--- src/rtl/inst_prefetch_queue.sv ---
// inst_prefetch_queue
//
// Instruction fetch front end that sits in front of the IF/ID staging
// register. It fetches 32-bit instruction words from a variable-latency
// instruction memory using a req/ack handshake. Each fetched word is stored
// in a small FIFO together with its PC+4. The decode stage reads the words
// through a valid/ready interface. A redirect (taken branch or jump) flushes
// the queue and restarts fetch at the new address.
//
// Parameters:
//   DEPTH    FIFO entries (power of two, 2..16)
//   PCSTART  fetch address after reset
//
// Ports:
//   clk            clock; all state changes on the rising edge
//   reset          asynchronous, active-low reset
//   redirect       flush the queue and refetch from redirect_pc
//   redirect_pc    new fetch address (bits [1:0] are ignored)
//   imem_req       registered fetch request
//   imem_addr      registered word address of the request
//   imem_ack       one-cycle pulse; imem_rdata is valid in this cycle
//   imem_rdata     fetched instruction word
//   inst_valid     head entry is valid
//   inst_data      head instruction
//   inst_pc_plus4  fetch address of the head entry + 4
//   inst_ready     decode accepts the head entry (low = stall)
//   count          number of occupied FIFO entries
//
// Optional feature: define PREFETCH_BYPASS_EN to let an ack that arrives
// while the queue is empty reach decode in the same cycle. If decode accepts
// the word in that cycle, it is not written into the FIFO.

module inst_prefetch_queue #(
    parameter int unsigned DEPTH   = 4,
    parameter logic [31:0] PCSTART = 32'h0
) (
    input  logic                           clk,
    input  logic                           reset,
    input  logic                           redirect,
    input  logic [31:0]                    redirect_pc,
    output logic                           imem_req,
    output logic [31:0]                    imem_addr,
    input  logic                           imem_ack,
    input  logic [31:0]                    imem_rdata,
    output logic                           inst_valid,
    output logic [31:0]                    inst_data,
    output logic [31:0]                    inst_pc_plus4,
    input  logic                           inst_ready,
    output logic [$clog2(DEPTH+1)-1:0]     count
);

    localparam int unsigned PW = $clog2(DEPTH);
    localparam int unsigned CW = $clog2(DEPTH + 1);
    localparam logic [CW:0] DEPTH_W = DEPTH[CW:0];

    logic [31:0]   fetch_pc;
    logic          drop;
    logic [PW-1:0] wr_ptr;
    logic [PW-1:0] rd_ptr;
    logic [31:0]   data_mem [DEPTH];
    logic [31:0]   pc4_mem  [DEPTH];

    logic [31:0]   redirect_base;
    logic [31:0]   ack_pc_plus4;
    logic [31:0]   fetch_pc_next;
    logic [CW:0]   count_plus;
    logic          acked;
    logic          ack_good;
    logic          push;
    logic          pop;
    logic          fifo_valid;
    logic          slot_free;
    logic          issue;

    // imem_req doubles as the outstanding flag: it is high exactly while
    // a request is waiting for its ack.
    assign redirect_base = redirect_pc & 32'hFFFF_FFFC;
    assign acked         = imem_req & imem_ack;
    assign ack_good      = acked & ~drop & ~redirect;
    assign ack_pc_plus4  = imem_addr + 32'd4;
    assign fifo_valid    = (count != '0);

`ifdef PREFETCH_BYPASS_EN
    // If the queue is empty, a good ack is forwarded straight to decode.
    // It is pushed into the FIFO only if decode does not take it.
    logic bypass;
    assign bypass        = ~fifo_valid & ack_good;
    assign inst_valid    = fifo_valid | bypass;
    assign inst_data     = bypass ? imem_rdata   : data_mem[rd_ptr];
    assign inst_pc_plus4 = bypass ? ack_pc_plus4 : pc4_mem[rd_ptr];
    assign push          = ack_good & ~(bypass & inst_ready);
`else
    assign inst_valid    = fifo_valid;
    assign inst_data     = data_mem[rd_ptr];
    assign inst_pc_plus4 = pc4_mem[rd_ptr];
    assign push          = ack_good;
`endif

    assign pop = fifo_valid & inst_ready & ~redirect;

    // The issue check counts the word that arrives this cycle but ignores
    // any pop in the same cycle. This reserves FIFO space for every
    // outstanding request, so a later ack always has a free entry.
    assign fetch_pc_next = redirect ? redirect_base :
                           (ack_good ? fetch_pc + 32'd4 : fetch_pc);
    assign count_plus    = {1'b0, count} + {{CW{1'b0}}, push};
    assign slot_free     = ~imem_req | imem_ack;
    assign issue         = slot_free & (redirect | (count_plus < DEPTH_W));

    // Control state: fetch address, request handshake, stale-ack tracking
    // and FIFO bookkeeping. Redirect has priority over push, pop and the
    // normal issue check. A redirect that arrives while a request is still
    // waiting marks that request's ack as stale, so its data is dropped.
    always_ff @(posedge clk or negedge reset) begin
        if (!reset) begin
            fetch_pc  <= PCSTART;
            imem_req  <= 1'b0;
            imem_addr <= PCSTART;
            drop      <= 1'b0;
            wr_ptr    <= '0;
            rd_ptr    <= '0;
            count     <= '0;
        end else begin
            fetch_pc <= fetch_pc_next;

            if (issue) begin
                imem_req  <= 1'b1;
                imem_addr <= fetch_pc_next;
            end else if (acked) begin
                imem_req  <= 1'b0;
            end

            if (redirect) begin
                drop <= imem_req & ~imem_ack;
            end else if (acked) begin
                drop <= 1'b0;
            end

            if (redirect) begin
                wr_ptr <= '0;
                rd_ptr <= '0;
                count  <= '0;
            end else begin
                if (push) begin
                    wr_ptr <= wr_ptr + PW'(1);
                end
                if (pop) begin
                    rd_ptr <= rd_ptr + PW'(1);
                end
                case ({push, pop})
                    2'b10:   count <= count + CW'(1);
                    2'b01:   count <= count - CW'(1);
                    default: count <= count;
                endcase
            end
        end
    end

    // FIFO storage has no reset; entries are read only while count says
    // they are valid.
    always_ff @(posedge clk) begin
        if (push) begin
            data_mem[wr_ptr] <= imem_rdata;
            pc4_mem[wr_ptr]  <= ack_pc_plus4;
        end
    end

endmodule

--- config.mk ---
export PLATFORM = asap7
export DESIGN_NAME = inst_prefetch_queue
export DESIGN_NICKNAME = d
export VERILOG_FILES = /design/src/rtl/inst_prefetch_queue.sv
export SDC_FILE = /design/constraint.sdc
export NUM_CORES = 1
export LEC_CHECK = 0
export ABC_AREA = 1
export BUFFER_PORTS_ARGS = -buffer_cell BUFx2_ASAP7_75t_R
export CAP_MARGIN = 20
export CORE_ASPECT_RATIO = 1.25
export CORE_MARGIN = 1
export CORE_UTILIZATION = 50
export CORNER = BC
export CTS_CLUSTER_DIAMETER = 5
export CTS_CLUSTER_SIZE = 14
export DETAILED_ROUTE_END_ITERATION = 8
export GPL_TIMING_DRIVEN = 1
export PLACE_DENSITY_LB_ADDON = 0.05
export SLEW_MARGIN = 20
export SYNTH_ARGS = -nofsm -noshare
export SYNTH_HDL_FRONTEND = slang
export SYNTH_SLANG_ARGS = --single-unit
--- constraint.sdc ---
# times in ps, capacitances in fF
create_clock -name clk -period 245 [get_ports clk]
set_input_delay 36.75 -clock clk [delete_from_list [all_inputs] [get_ports clk]]
set_output_delay 36.75 -clock clk [all_outputs]
set_load 2 [all_outputs]
==> flow_metrics.tcl, run 1 <==
set metrics [dict create \
    gp_congestion 0.559 \
    grt_pass1_wl_mm 8.13 \
    switching_share 0.303 \
    initial_utilization 0.507 \
    report.power.total_w 0.00968 \
    placement.io_buffers 167 \
    timing_worst_slew_pin_value_ps 122 \
    core_area_sq_um 465 \
    worst_setup_hold_path_clk_slew_ps 11 \
    route.final.wire_length_mm 5.36 \
    die-width_um 21.4 \
    share_of_the_synthesized_area_in_the_top_cell_type 0.317 \
    power.share.clock 0.311 \
    slowest_stage_delay_on_critical_path_ps 53 \
    cp_data_required_time_ps 208 \
    p_seq_frac 0.360 \
    ff2ff_setup_slack_ps 9 \
    groute.usage.overall 0.112 \
    drc_errors 0 \
    syn_inst 1808 \
    timing.final.crit_share 1.15 \
    clock_sinks 329 \
    data_arrival_time_of_the_worst_path_ps 245 \
    crit_top_cell "AO21x1_ASAP7_75t_R" \
    synth.distinct_cells 42 \
    pin_count 170 \
    critical_path.cell_chain "BUFx3 > BUFx12f > AO21x1 > AO21x1 > NAND2x1 > BUFx2" \
    final.setup_skew_ps 6.99 \
    setup.worst_path.start_class "register" \
    firstDrtPassIters 4 \
    ctsLongestPathBuffers 3 \
    yosys_warnings 1 \
    grt_util_m4 0.0271 \
    htree_num_levels 2 \
    grt_max_degree 83 \
    total_power_density_per_cell_area_mw_per_mm2 34100 \
    global_route.peak_usage_layer "M2" \
    finalNonFillerCells 2365 \
    cts_buffers 43 \
    vias_per_cell 7.09 \
    clock_tree.root_cell "BUFx8_ASAP7_75t_R" \
    post_synth_instance_area_sq_um 235 \
    place.detailed.instances 2167 \
    drive_gt1_frac 0.269 \
    final-setup-viol-count 64 \
    die-area_sq_um 562 \
    syn_area_per_cell_sq_um 0.130 \
    intPower_w 0.00675 \
    vias 16758 \
    unrepaired_setup_endpoints_after_global_routing "true" \
    slew_headroom 0.620 \
    worst_hold_path_type "in -> reg" \
    grt.m2_usage 0.257 \
    worstSkewPairLatency_ps 70 \
    critical_path.n_buffers_inverters 3 \
    antenna-diode-count 0 \
    final_period_minus_worst_setup_slack_ps 282 \
    worst-path-max-fanout 26 \
    share_comb_of_total_power 0.330 \
    failed_checks "setup timing" \
    gr-usage-m3 0.237 \
    post-dp-hpwl_mm 3.47 \
    synth-seq-area-share 0.435 \
    maxSlewViolCount 0 \
    synthTopCellsByArea "DFFHQNx1_ASAP7_75t_R, AO21x1_ASAP7_75t_R, DFFASRHQNx1_ASAP7_75t_R, NOR2x1_ASAP7_75t_R, NAND2x1_ASAP7_75t_R" \
    crit_path_top_delay_cell "DFFASRHQNx1_ASAP7_75t_R" \
    tritoncts "built" \
    ys_seq_elements 329 \
    row_count 89 \
    first_global_vias 15342 \
    worst_case_setup_margin_in_the_final_layout_ps -36.6 \
    fmax_mhz 3550 \
    place_ws_ps 13.0 \
    critical_path_class "reg -> out" \
    worst_hold_slack_ps 3.53 \
    final_net_count 2225 \
    initialDrtViolationCount 360 \
    power.leakage_nw 173 \
    cp-end-kind "primary output" \
    status "finished with violations" \
    wl_per_cell_um 2.27 \
    vert_die_dim_um 26.3 \
    kind_of_cell_adding_the_most_delay_to_the_critical_path "buffers and inverters" \
    synthToLayoutAreaGrowth_pct 20.6 \
    route.antenna.remaining_nets 0 \
    globalRoute.totalOverflow 0 \
    power.net_switching_w 0.00294 \
    timing.final.hold_violations 0 \
    max_cap_viol_count 0 \
    power.ir.vdd_worst_mv 9.75 \
    synth_area_leader_cell "DFFHQNx1_ASAP7_75t_R" \
]
[worst paths after layout]
kind,from,cells after the start,endpoint
max in group asynchronous,reset,4,rd_ptr[0]
min in group asynchronous,reset,4,fetch_pc[13]
hold / removal,redirect_pc[24],5,fetch_pc[24]
setup / recovery,rd_ptr[1],6,inst_pc_plus4[4]
hold reg to reg,fetch_pc[1],1,fetch_pc[1]
setup reg to reg,drop,8,data_mem[3][2]
[power groups by stage]
stage	combinational (W)	sequential [W]	clock (W)
after detailed placement	0.00303	0.00353	0
after global placement	0.00301	0.00353	0
final	0.00319	0.00348	0.00301
after global routing	0.00334	0.00352	0.00310
after CTS	0.00313	0.00348	0.00302
after floorplan	0.00240	0.00350	0
[cells in the mapped netlist]
| cell | n |
|---|---|
| AND4x1_ASAP7_75t_R | 3 |
| BUFx6f_ASAP7_75t_R | 5 |
| XNOR2x1_ASAP7_75t_R | 1 |
| AOI21x1_ASAP7_75t_R | 76 |
| OAI21x1_ASAP7_75t_R | 47 |
| BUFx12f_ASAP7_75t_R | 4 |
| OR2x2_ASAP7_75t_R | 5 |
| NAND2x1_ASAP7_75t_R | 116 |
| AND2x2_ASAP7_75t_R | 76 |
| AOI211x1_ASAP7_75t_R | 1 |
| OR4x1_ASAP7_75t_R | 15 |
| OR2x6_ASAP7_75t_R | 1 |
| INVx2_ASAP7_75t_R | 6 |
| NOR3x1_ASAP7_75t_R | 4 |
| XOR2x2_ASAP7_75t_R | 35 |
| DFFHQNx1_ASAP7_75t_R | 256 |
| AO21x1_ASAP7_75t_R | 502 |
| XNOR2x2_ASAP7_75t_R | 5 |
| NAND3x1_ASAP7_75t_R | 6 |
| BUFx2_ASAP7_75t_R | 91 |
| NOR2x1_ASAP7_75t_R | 278 |
| INVx4_ASAP7_75t_R | 1 |
| OR3x1_ASAP7_75t_R | 1 |
| INVx3_ASAP7_75t_R | 2 |
| AO221x1_ASAP7_75t_R | 2 |
| AOI22x1_ASAP7_75t_R | 3 |
| BUFx3_ASAP7_75t_R | 15 |
| OR4x2_ASAP7_75t_R | 2 |
| BUFx4_ASAP7_75t_R | 3 |
| NAND2x2_ASAP7_75t_R | 6 |
| OA21x2_ASAP7_75t_R | 5 |
| INVx1_ASAP7_75t_R | 124 |
| TIEHIx1_ASAP7_75t_R | 1 |
| AO22x1_ASAP7_75t_R | 5 |
| AO32x1_ASAP7_75t_R | 1 |
| NAND3x2_ASAP7_75t_R | 1 |
| BUFx4f_ASAP7_75t_R | 1 |
| AND2x4_ASAP7_75t_R | 1 |
| AND3x1_ASAP7_75t_R | 17 |
| OA211x2_ASAP7_75t_R | 1 |
| NOR2x2_ASAP7_75t_R | 10 |
| DFFASRHQNx1_ASAP7_75t_R | 73 |
[layout by cell type, fill, tap and decap left out, drive strengths merged, types with 4 or more instances in the layout]
cell type / instances
AO22: 5
AO21: 502
NOR2: 288
OA21: 5
DFFHQN: 256
AOI21: 76
BUF: 414
DFFASRHQN: 73
OAI21: 47
AND3: 17
XNOR2: 6
OR2: 6
NAND3: 7
NAND2: 122
OR4: 17
TIEHI: 73
AND2: 77
NOR3: 4
XOR2: 35
INV: 143
[metrics by stage]
step                      instance area, sq um  TNS [ps]   util
final                                      284     -1806  0.611
after global routing                       284     -2406  0.611
after CTS                                  282     -1785  0.606
after detailed placement                   253         0  0.545
after global placement                     253         0  0.545
after floorplan                            239         0      -
[area by class of cell]
type / instances / area [sq um]
multi-input combinational: 1226 / 117
sequential: 329 / 102
clock inverter: 12 / 1.63
timing repair buffer: 350 / 31.1
clock buffer: 64 / 17.4
tie: 73 / 3.19
tap: 178 / 5.19
inverter: 133 / 6.11
fill: 2509 / 181
[repair_timing]
action                     4_1_cts  5_1_grt
setup endpoints to repair       64       97
pin swaps                        1        3
setup buffers                    1        5
hold endpoints to repair       207        1
resized for setup               19       52
gates cloned                     2        5
hold buffers                   108        1
[tightest hold or removal path: stages]
cell and delay [ps]:
BUFx2_ASAP7_75t_R 10, BUFx2_ASAP7_75t_R 12, AND2x2_ASAP7_75t_R 13, AOI21x1_ASAP7_75t_R 7, INVx1_ASAP7_75t_R 6
[state kept, by name, indices dropped and copies added, names as in the netlist]
name	cells
count	3
data_mem	128
drop	1
fetch_pc	32
imem_addr	32
imem_req	1
pc4_mem	128
rd_ptr	2
wr_ptr	2
[metal layers]
metal	vias up	routed length, um
M1	6550	-
M2	9247	2030
M3	813	2730
M4	148	468
M5	0	138
M6	0	0
M7	-	0
[kinds of logic (layout without fill, tap and decap cells)]
family / after synthesis / after routing / synth area share
buf+inv: 252 / 559 / 0.0686
other cells: 1 / 73 / 0.000186
flops: 329 / 329 / 0.435
compound gates: 643 / 643 / 0.257
xor+xnor: 41 / 41 / 0.0280
simple gates: 542 / 542 / 0.211
Note: power is estimated with default switching activity, not from simulation.
==> run 2, diff against run 1 <==
--- a/config.mk
+++ b/config.mk
@@ -17,7 +17,9 @@
 export DETAILED_ROUTE_END_ITERATION = 8
 export GPL_TIMING_DRIVEN = 1
 export PLACE_DENSITY_LB_ADDON = 0.05
+export SKIP_LAST_GASP = 1
 export SLEW_MARGIN = 20
 export SYNTH_ARGS = -nofsm -noshare
 export SYNTH_HDL_FRONTEND = slang
 export SYNTH_SLANG_ARGS = --single-unit
+export TNS_END_PERCENT = 10
==> run 2 against run 1 <==
  * The flow still finishes with violations (setup timing)
  * Critical path depth unchanged
  * Final area down 0.32%
  * Final cell count is 0.13% lower
  * Non-clock buffer count fell by 3
  * Hold slack better by 0.094 ps
  * Sequential power about the same
  * First-iteration DRC count increased by 9.2%
  * Wire length is 0.34% lower
  * Clock skew decreased by 0.085 ps
  * Count of clock-buffer cells in the layout unchanged
==> flow_metrics.tcl, run 2 (synthesized netlist as in run 1, its figures left out) <==
set metrics [dict create \
    mostFrequentLayoutCell "AO21x1_ASAP7_75t_R" \
    initialDrtViolationCount 393 \
    initial_utilization 0.507 \
    final.setup_skew_ps 6.90 \
    worst_setup_path_start "rd_ptr[1]" \
    antenna-diode-count 0 \
    fmax_mhz 3580 \
    worst_setup_hold_path_clk_slew_ps 11 \
    clock_tree.root_cell "BUFx8_ASAP7_75t_R" \
    worstSkewPairLatency_ps 70 \
    tritoncts "built" \
    m4_wirelength_um 462 \
    final-setup-viol-count 78 \
    cts_buffers 43 \
    ctsLongestPathBuffers 3 \
    report.power.total_w 0.00963 \
    data_arrival_time_of_the_worst_path_ps 243 \
    max_cap_viol_count 0 \
    failed_checks "setup timing" \
    globalRoute.totalOverflow 0 \
    critical_path_class "reg -> out" \
    slew_headroom 0.588 \
    synthToLayoutAreaGrowth_pct 20.2 \
    ff2ff_path_depth 8 \
    power.ir.vdd_worst_mv 9.97 \
    timing.final.crit_share 1.14 \
    hold_start "redirect_pc[24]" \
    row_count 89 \
    place_ws_ps 13.0 \
    finalNonFillerCells 2362 \
    worst-path-max-fanout 13 \
    final_net_count 2222 \
    firstDrtPassIters 4 \
    worst_hold_slack_ps 3.62 \
    pin_count 170 \
    grt_pass1_wl_mm 8.13 \
    clock_sinks 329 \
    fin_tns_setup_ps -1781 \
    final_period_minus_worst_setup_slack_ps 280 \
    place.detailed.instances 2167 \
    r2r-end "data_mem[3][2]" \
    m2_wire_length_mm 2.02 \
    maxSlewViolCount 0 \
    cp_data_required_time_ps 208 \
    m3_wirelength_mm 2.72 \
    core_area_sq_um 465 \
    final_cell_mix "AO21x1_ASAP7_75t_R, NOR2x1_ASAP7_75t_R, BUFx2_ASAP7_75t_R" \
    groute.usage.overall 0.112 \
    setup.worst_path.start_class "register" \
    holdPathStages 5 \
    grt_max_degree 83 \
    total_power_density_per_cell_area_mw_per_mm2 34000 \
    worst_case_setup_margin_in_the_final_layout_ps -34.6 \
    vias_per_cell 7.05 \
    post-dp-hpwl_mm 3.47 \
    status "finished with violations" \
    power.leakage_nw 172 \
    route.antenna.remaining_nets 0 \
    drive_gt1_frac 0.268 \
    vert_die_dim_um 26.3 \
    drc_errors 0 \
    ff2ff_setup_slack_ps -7 \
    vias 16653 \
    die-area_sq_um 562 \
    reg_top3 "data_mem: 128 flops, pc4_mem: 128 flops" \
    die-width_um 21.4 \
    r2r-start "drop" \
    timing_worst_slew_pin_value_ps 132 \
    htree_num_levels 2 \
    whs_endpoint "fetch_pc[24]" \
    wl_per_cell_um 2.26 \
    timing.final.hold_violations 0 \
    worst_hold_path_type "in -> reg" \
    cp-end-kind "primary output" \
    placement.io_buffers 167 \
    route.final.wire_length_mm 5.35 \
    gp_congestion 0.559 \
    first_global_vias 15343 \
    unrepaired_setup_endpoints_after_global_routing "true" \
]
run 2: cell count changes in the layout (fill, tap and decap cells not counted):
cell | previous run | this run
BUFx12f_ASAP7_75t_R | 7 | 6
BUFx2_ASAP7_75t_R | 243 | 272
BUFx3_ASAP7_75t_R | 78 | 47
BUFx4f_ASAP7_75t_R | 4 | 5
BUFx8_ASAP7_75t_R | 10 | 9
run 2: worst max-delay path by stage:
| stage | end | slack (ps) | cells after the start |
|---|---|---|---|
| 6_report | inst_pc_plus4[8] | -35 | 6 |
| 5_1_grt | inst_pc_plus4[8] | -42 | 6 |
| 4_1_cts | inst_pc_plus4[21] | -32 | 5 |
| 3_5_place_dp | imem_addr[20] | 13 | 10 |
| 3_3_place_gp | pc4_mem[2][23] | 13 | 9 |
| 2_1_floorplan | pc4_mem[3][5] | 28 | 11 |
run 2: final cells by class:
| cell class | instances | area [sq um] |
|---|---|---|
| fill | 2509 | 182 |
| multi-input combinational | 1226 | 117 |
| sequential | 329 | 102 |
| timing repair buffer | 347 | 30.2 |
| clock buffer | 64 | 17.4 |
| inverter | 133 | 6.11 |
| tap | 178 | 5.19 |
| tie | 73 | 3.19 |
| clock inverter | 12 | 1.63 |
run 2: report_power, final:
part	internal [W]	total [W]	switching, W
combinational	0.00162	0.00314	0.00151
clock	0.00201	0.00301	0.000992
sequential	0.00306	0.00348	0.000426
total	0.00670	0.00963	0.00293
run 2: layer usage:
layer,GRT usage,up-vias,share of wire
M3,0.237,766,0.51
M1,-,6544,-
M4,0.0271,150,0.086
M2,0.256,9193,0.38
M6,0,0,0
M5,0.0236,0,0.025
M7,0,-,0
run 2: what timing repair did:
item                                    CTS  global route
gates resized for setup                  18            21
setup buffers                             1             3
pin swaps                                 1             2
hold buffers                            108             1
hold endpoints to repair                207             1
cloned                                    2             4
endpoints found under the setup margin   64            97
run 2: metrics by stage:
stage,utilization,instance area [sq um]
floorplan,-,239
global placement,0.545,253
detailed placement,0.545,253
CTS,0.606,281
global route,0.609,283
finish,0.609,283
run 2: critical path, cell delays in order (launching register included):
cell,delay (ps)
DFFASRHQNx1_ASAP7_75t_R,53
BUFx3_ASAP7_75t_R,25
BUFx10_ASAP7_75t_R,21
AO21x1_ASAP7_75t_R,17
AO21x1_ASAP7_75t_R,17
NAND2x1_ASAP7_75t_R,12
BUFx2_ASAP7_75t_R,18
==> run 3, diff against run 2 <==
--- a/config.mk
+++ b/config.mk
@@ -6,11 +6,11 @@
 export NUM_CORES = 1
 export LEC_CHECK = 0
 export ABC_AREA = 1
-export BUFFER_PORTS_ARGS = -buffer_cell BUFx2_ASAP7_75t_R
+export BUFFER_PORTS_ARGS = -buffer_cell BUFx4_ASAP7_75t_R
 export CAP_MARGIN = 20
 export CORE_ASPECT_RATIO = 1.25
 export CORE_MARGIN = 1
-export CORE_UTILIZATION = 50
+export CORE_UTILIZATION = 52
 export CORNER = BC
 export CTS_CLUSTER_DIAMETER = 5
 export CTS_CLUSTER_SIZE = 14
==> run 3 against run 2 <==
  * The run still ends with setup timing unresolved
  * Largest cell class unchanged
  * Clock skew fell by 0.57 ps
  * Register-to-register slack improved by 2 ps
  * Combinational power rose by 9.6%
  * Wire length fell by 0.37%
==> flow_metrics.tcl, run 3 (synthesized netlist as in run 1, its figures left out) <==
set metrics [dict create \
    final_net_count 2233 \
    route.antenna.remaining_nets 0 \
    cp-end-kind "primary output" \
    reg_top3 "data_mem: 128 flops, pc4_mem: 128 flops" \
    worstSkewPairLatency_ps 71 \
    total_power_density_per_cell_area_mw_per_mm2 33500 \
    failed_checks "setup timing" \
    vias_per_cell 7.10 \
    initial_utilization 0.529 \
    report.power.total_w 0.00971 \
    firstDrtPassIters 4 \
    ff2ff_setup_slack_ps -5 \
    first_global_vias 15692 \
    placement.io_buffers 167 \
    maxSlewViolCount 0 \
    drive_gt1_frac 0.271 \
    place.detailed.instances 2156 \
    die-area_sq_um 542 \
    post-dp-hpwl_mm 3.37 \
    worst_hold_path_type "in -> reg" \
    globalRoute.totalOverflow 0 \
    power.ir.vdd_worst_mv 10.1 \
    timing.final.crit_share 1.12 \
    row_count 87 \
    vias 16804 \
    fmax_mhz 3640 \
    cts_buffers 40 \
    antenna-diode-count 0 \
    status "finished with violations" \
    tritoncts "built" \
    grt_pass1_wl_mm 8.24 \
    clock_sinks 329 \
    setup.worst_path.start_class "register" \
    initialDrtViolationCount 313 \
    wl_per_cell_um 2.25 \
    die-width_um 21.0 \
    htree_num_levels 2 \
    max_cap_viol_count 0 \
    groute.usage.overall 0.118 \
    vert_die_dim_um 25.8 \
    worst_case_setup_margin_in_the_final_layout_ps -30.0 \
    ctsLongestPathBuffers 3 \
    gp_congestion 0.574 \
    route.final.wire_length_mm 5.33 \
    final.setup_skew_ps 6.33 \
    synthToLayoutAreaGrowth_pct 23.1 \
    mostFrequentLayoutCell "AO21x1_ASAP7_75t_R" \
    worst-path-max-fanout 8 \
    cp_data_required_time_ps 208 \
    timing.final.hold_violations 0 \
    power.leakage_nw 180 \
    data_arrival_time_of_the_worst_path_ps 238 \
    slew_headroom 0.329 \
    critical_path_class "reg -> out" \
    pin_count 170 \
    final_period_minus_worst_setup_slack_ps 275 \
    clock_tree.root_cell "BUFx8_ASAP7_75t_R" \
    grt_max_degree 82 \
    worst_setup_hold_path_clk_slew_ps 10 \
    timing_worst_slew_pin_value_ps 215 \
    fin_tns_setup_ps -1702 \
    final_cell_mix "AO21x1_ASAP7_75t_R, NOR2x1_ASAP7_75t_R, DFFHQNx1_ASAP7_75t_R" \
    core_area_sq_um 445 \
    final-setup-viol-count 73 \
    unrepaired_setup_endpoints_after_global_routing "true" \
    finalNonFillerCells 2368 \
    drc_errors 0 \
]
## run 3: critical path, stage by stage, from the launching register on
cell,delay [ps]
DFFASRHQNx1_ASAP7_75t_R,42
BUFx6f_ASAP7_75t_R,19
BUFx12f_ASAP7_75t_R,19
BUFx12f_ASAP7_75t_R,17
AO21x1_ASAP7_75t_R,15
AO21x1_ASAP7_75t_R,17
NAND2x1_ASAP7_75t_R,10
BUFx4_ASAP7_75t_R,19
## run 3: metal layers
layer / wire length, um / global-route usage / vias to the layer above / share of wire
M7: 0 / 0 / - / 0
M6: 0 / 0 / 0 / 0
M5: 119 / 0.0221 / 2 / 0.022
M4: 529 / 0.0302 / 129 / 0.099
M3: 2680 / 0.250 / 890 / 0.50
M2: 2000 / 0.273 / 9220 / 0.37
M1: - / - / 6563 / -
## run 3: worst paths after layout
kind	start	cells past startpoint	end
worst max-delay path	rd_ptr[0]	7	inst_data[2]
worst min-delay path	redirect_pc[5]	3	fetch_pc[5]
worst max register to register	drop	9	pc4_mem[2][23]
worst min register to register	fetch_pc[0]	1	fetch_pc[0]
max in group asynchronous	reset	4	count[0]
min in group asynchronous	reset	4	fetch_pc[14]
## run 3: cell type report
class	instances	area (sq um)
Sequential cell	329	102
Tap cell	174	5.07
Fill cell	2375	155
Clock inverter	16	2.74
Inverter	133	6.12
Tie cell	73	3.19
Clock buffer	56	15.2
Multi-Input combinational cell	1226	117
Timing Repair Buffer	360	38.2
Timing Repair inverter	1	0.0729
## run 3: power by group
group	switching, W	total, W	internal [W]
registers	0.000425	0.00348	0.00306
clock network	0.000995	0.00279	0.00179
logic	0.00155	0.00344	0.00189
total	0.00297	0.00971	0.00674
## run 3: metrics by stage
| step | hold WS (ps) | cell area (sq um) | setup slack, ps | utilization |
|---|---|---|---|---|
| detailed placement | 35.3 | 257 | 4.00 | 0.577 |
| floorplan | 19.8 | 239 | 28.1 | - |
| finish | 6.78 | 290 | -30.0 | 0.651 |
| global placement | 35.3 | 257 | 4.17 | 0.577 |
| CTS | 0.0777 | 289 | -28.1 | 0.649 |
| global route | 2.32 | 290 | -37.2 | 0.651 |
## run 3: what timing repair did
| item | 4_1_cts | 5_1_grt |
|---|---|---|
| gates resized for setup | 84 | 9 |
| gates cloned | 15 | 1 |
| endpoints found under the hold margin | 220 | 3 |
| hold buffers | 107 | 2 |
| setup endpoints to repair | 64 | 74 |
| setup buffers | 13 | 2 |
| pin swaps | 17 | 6 |
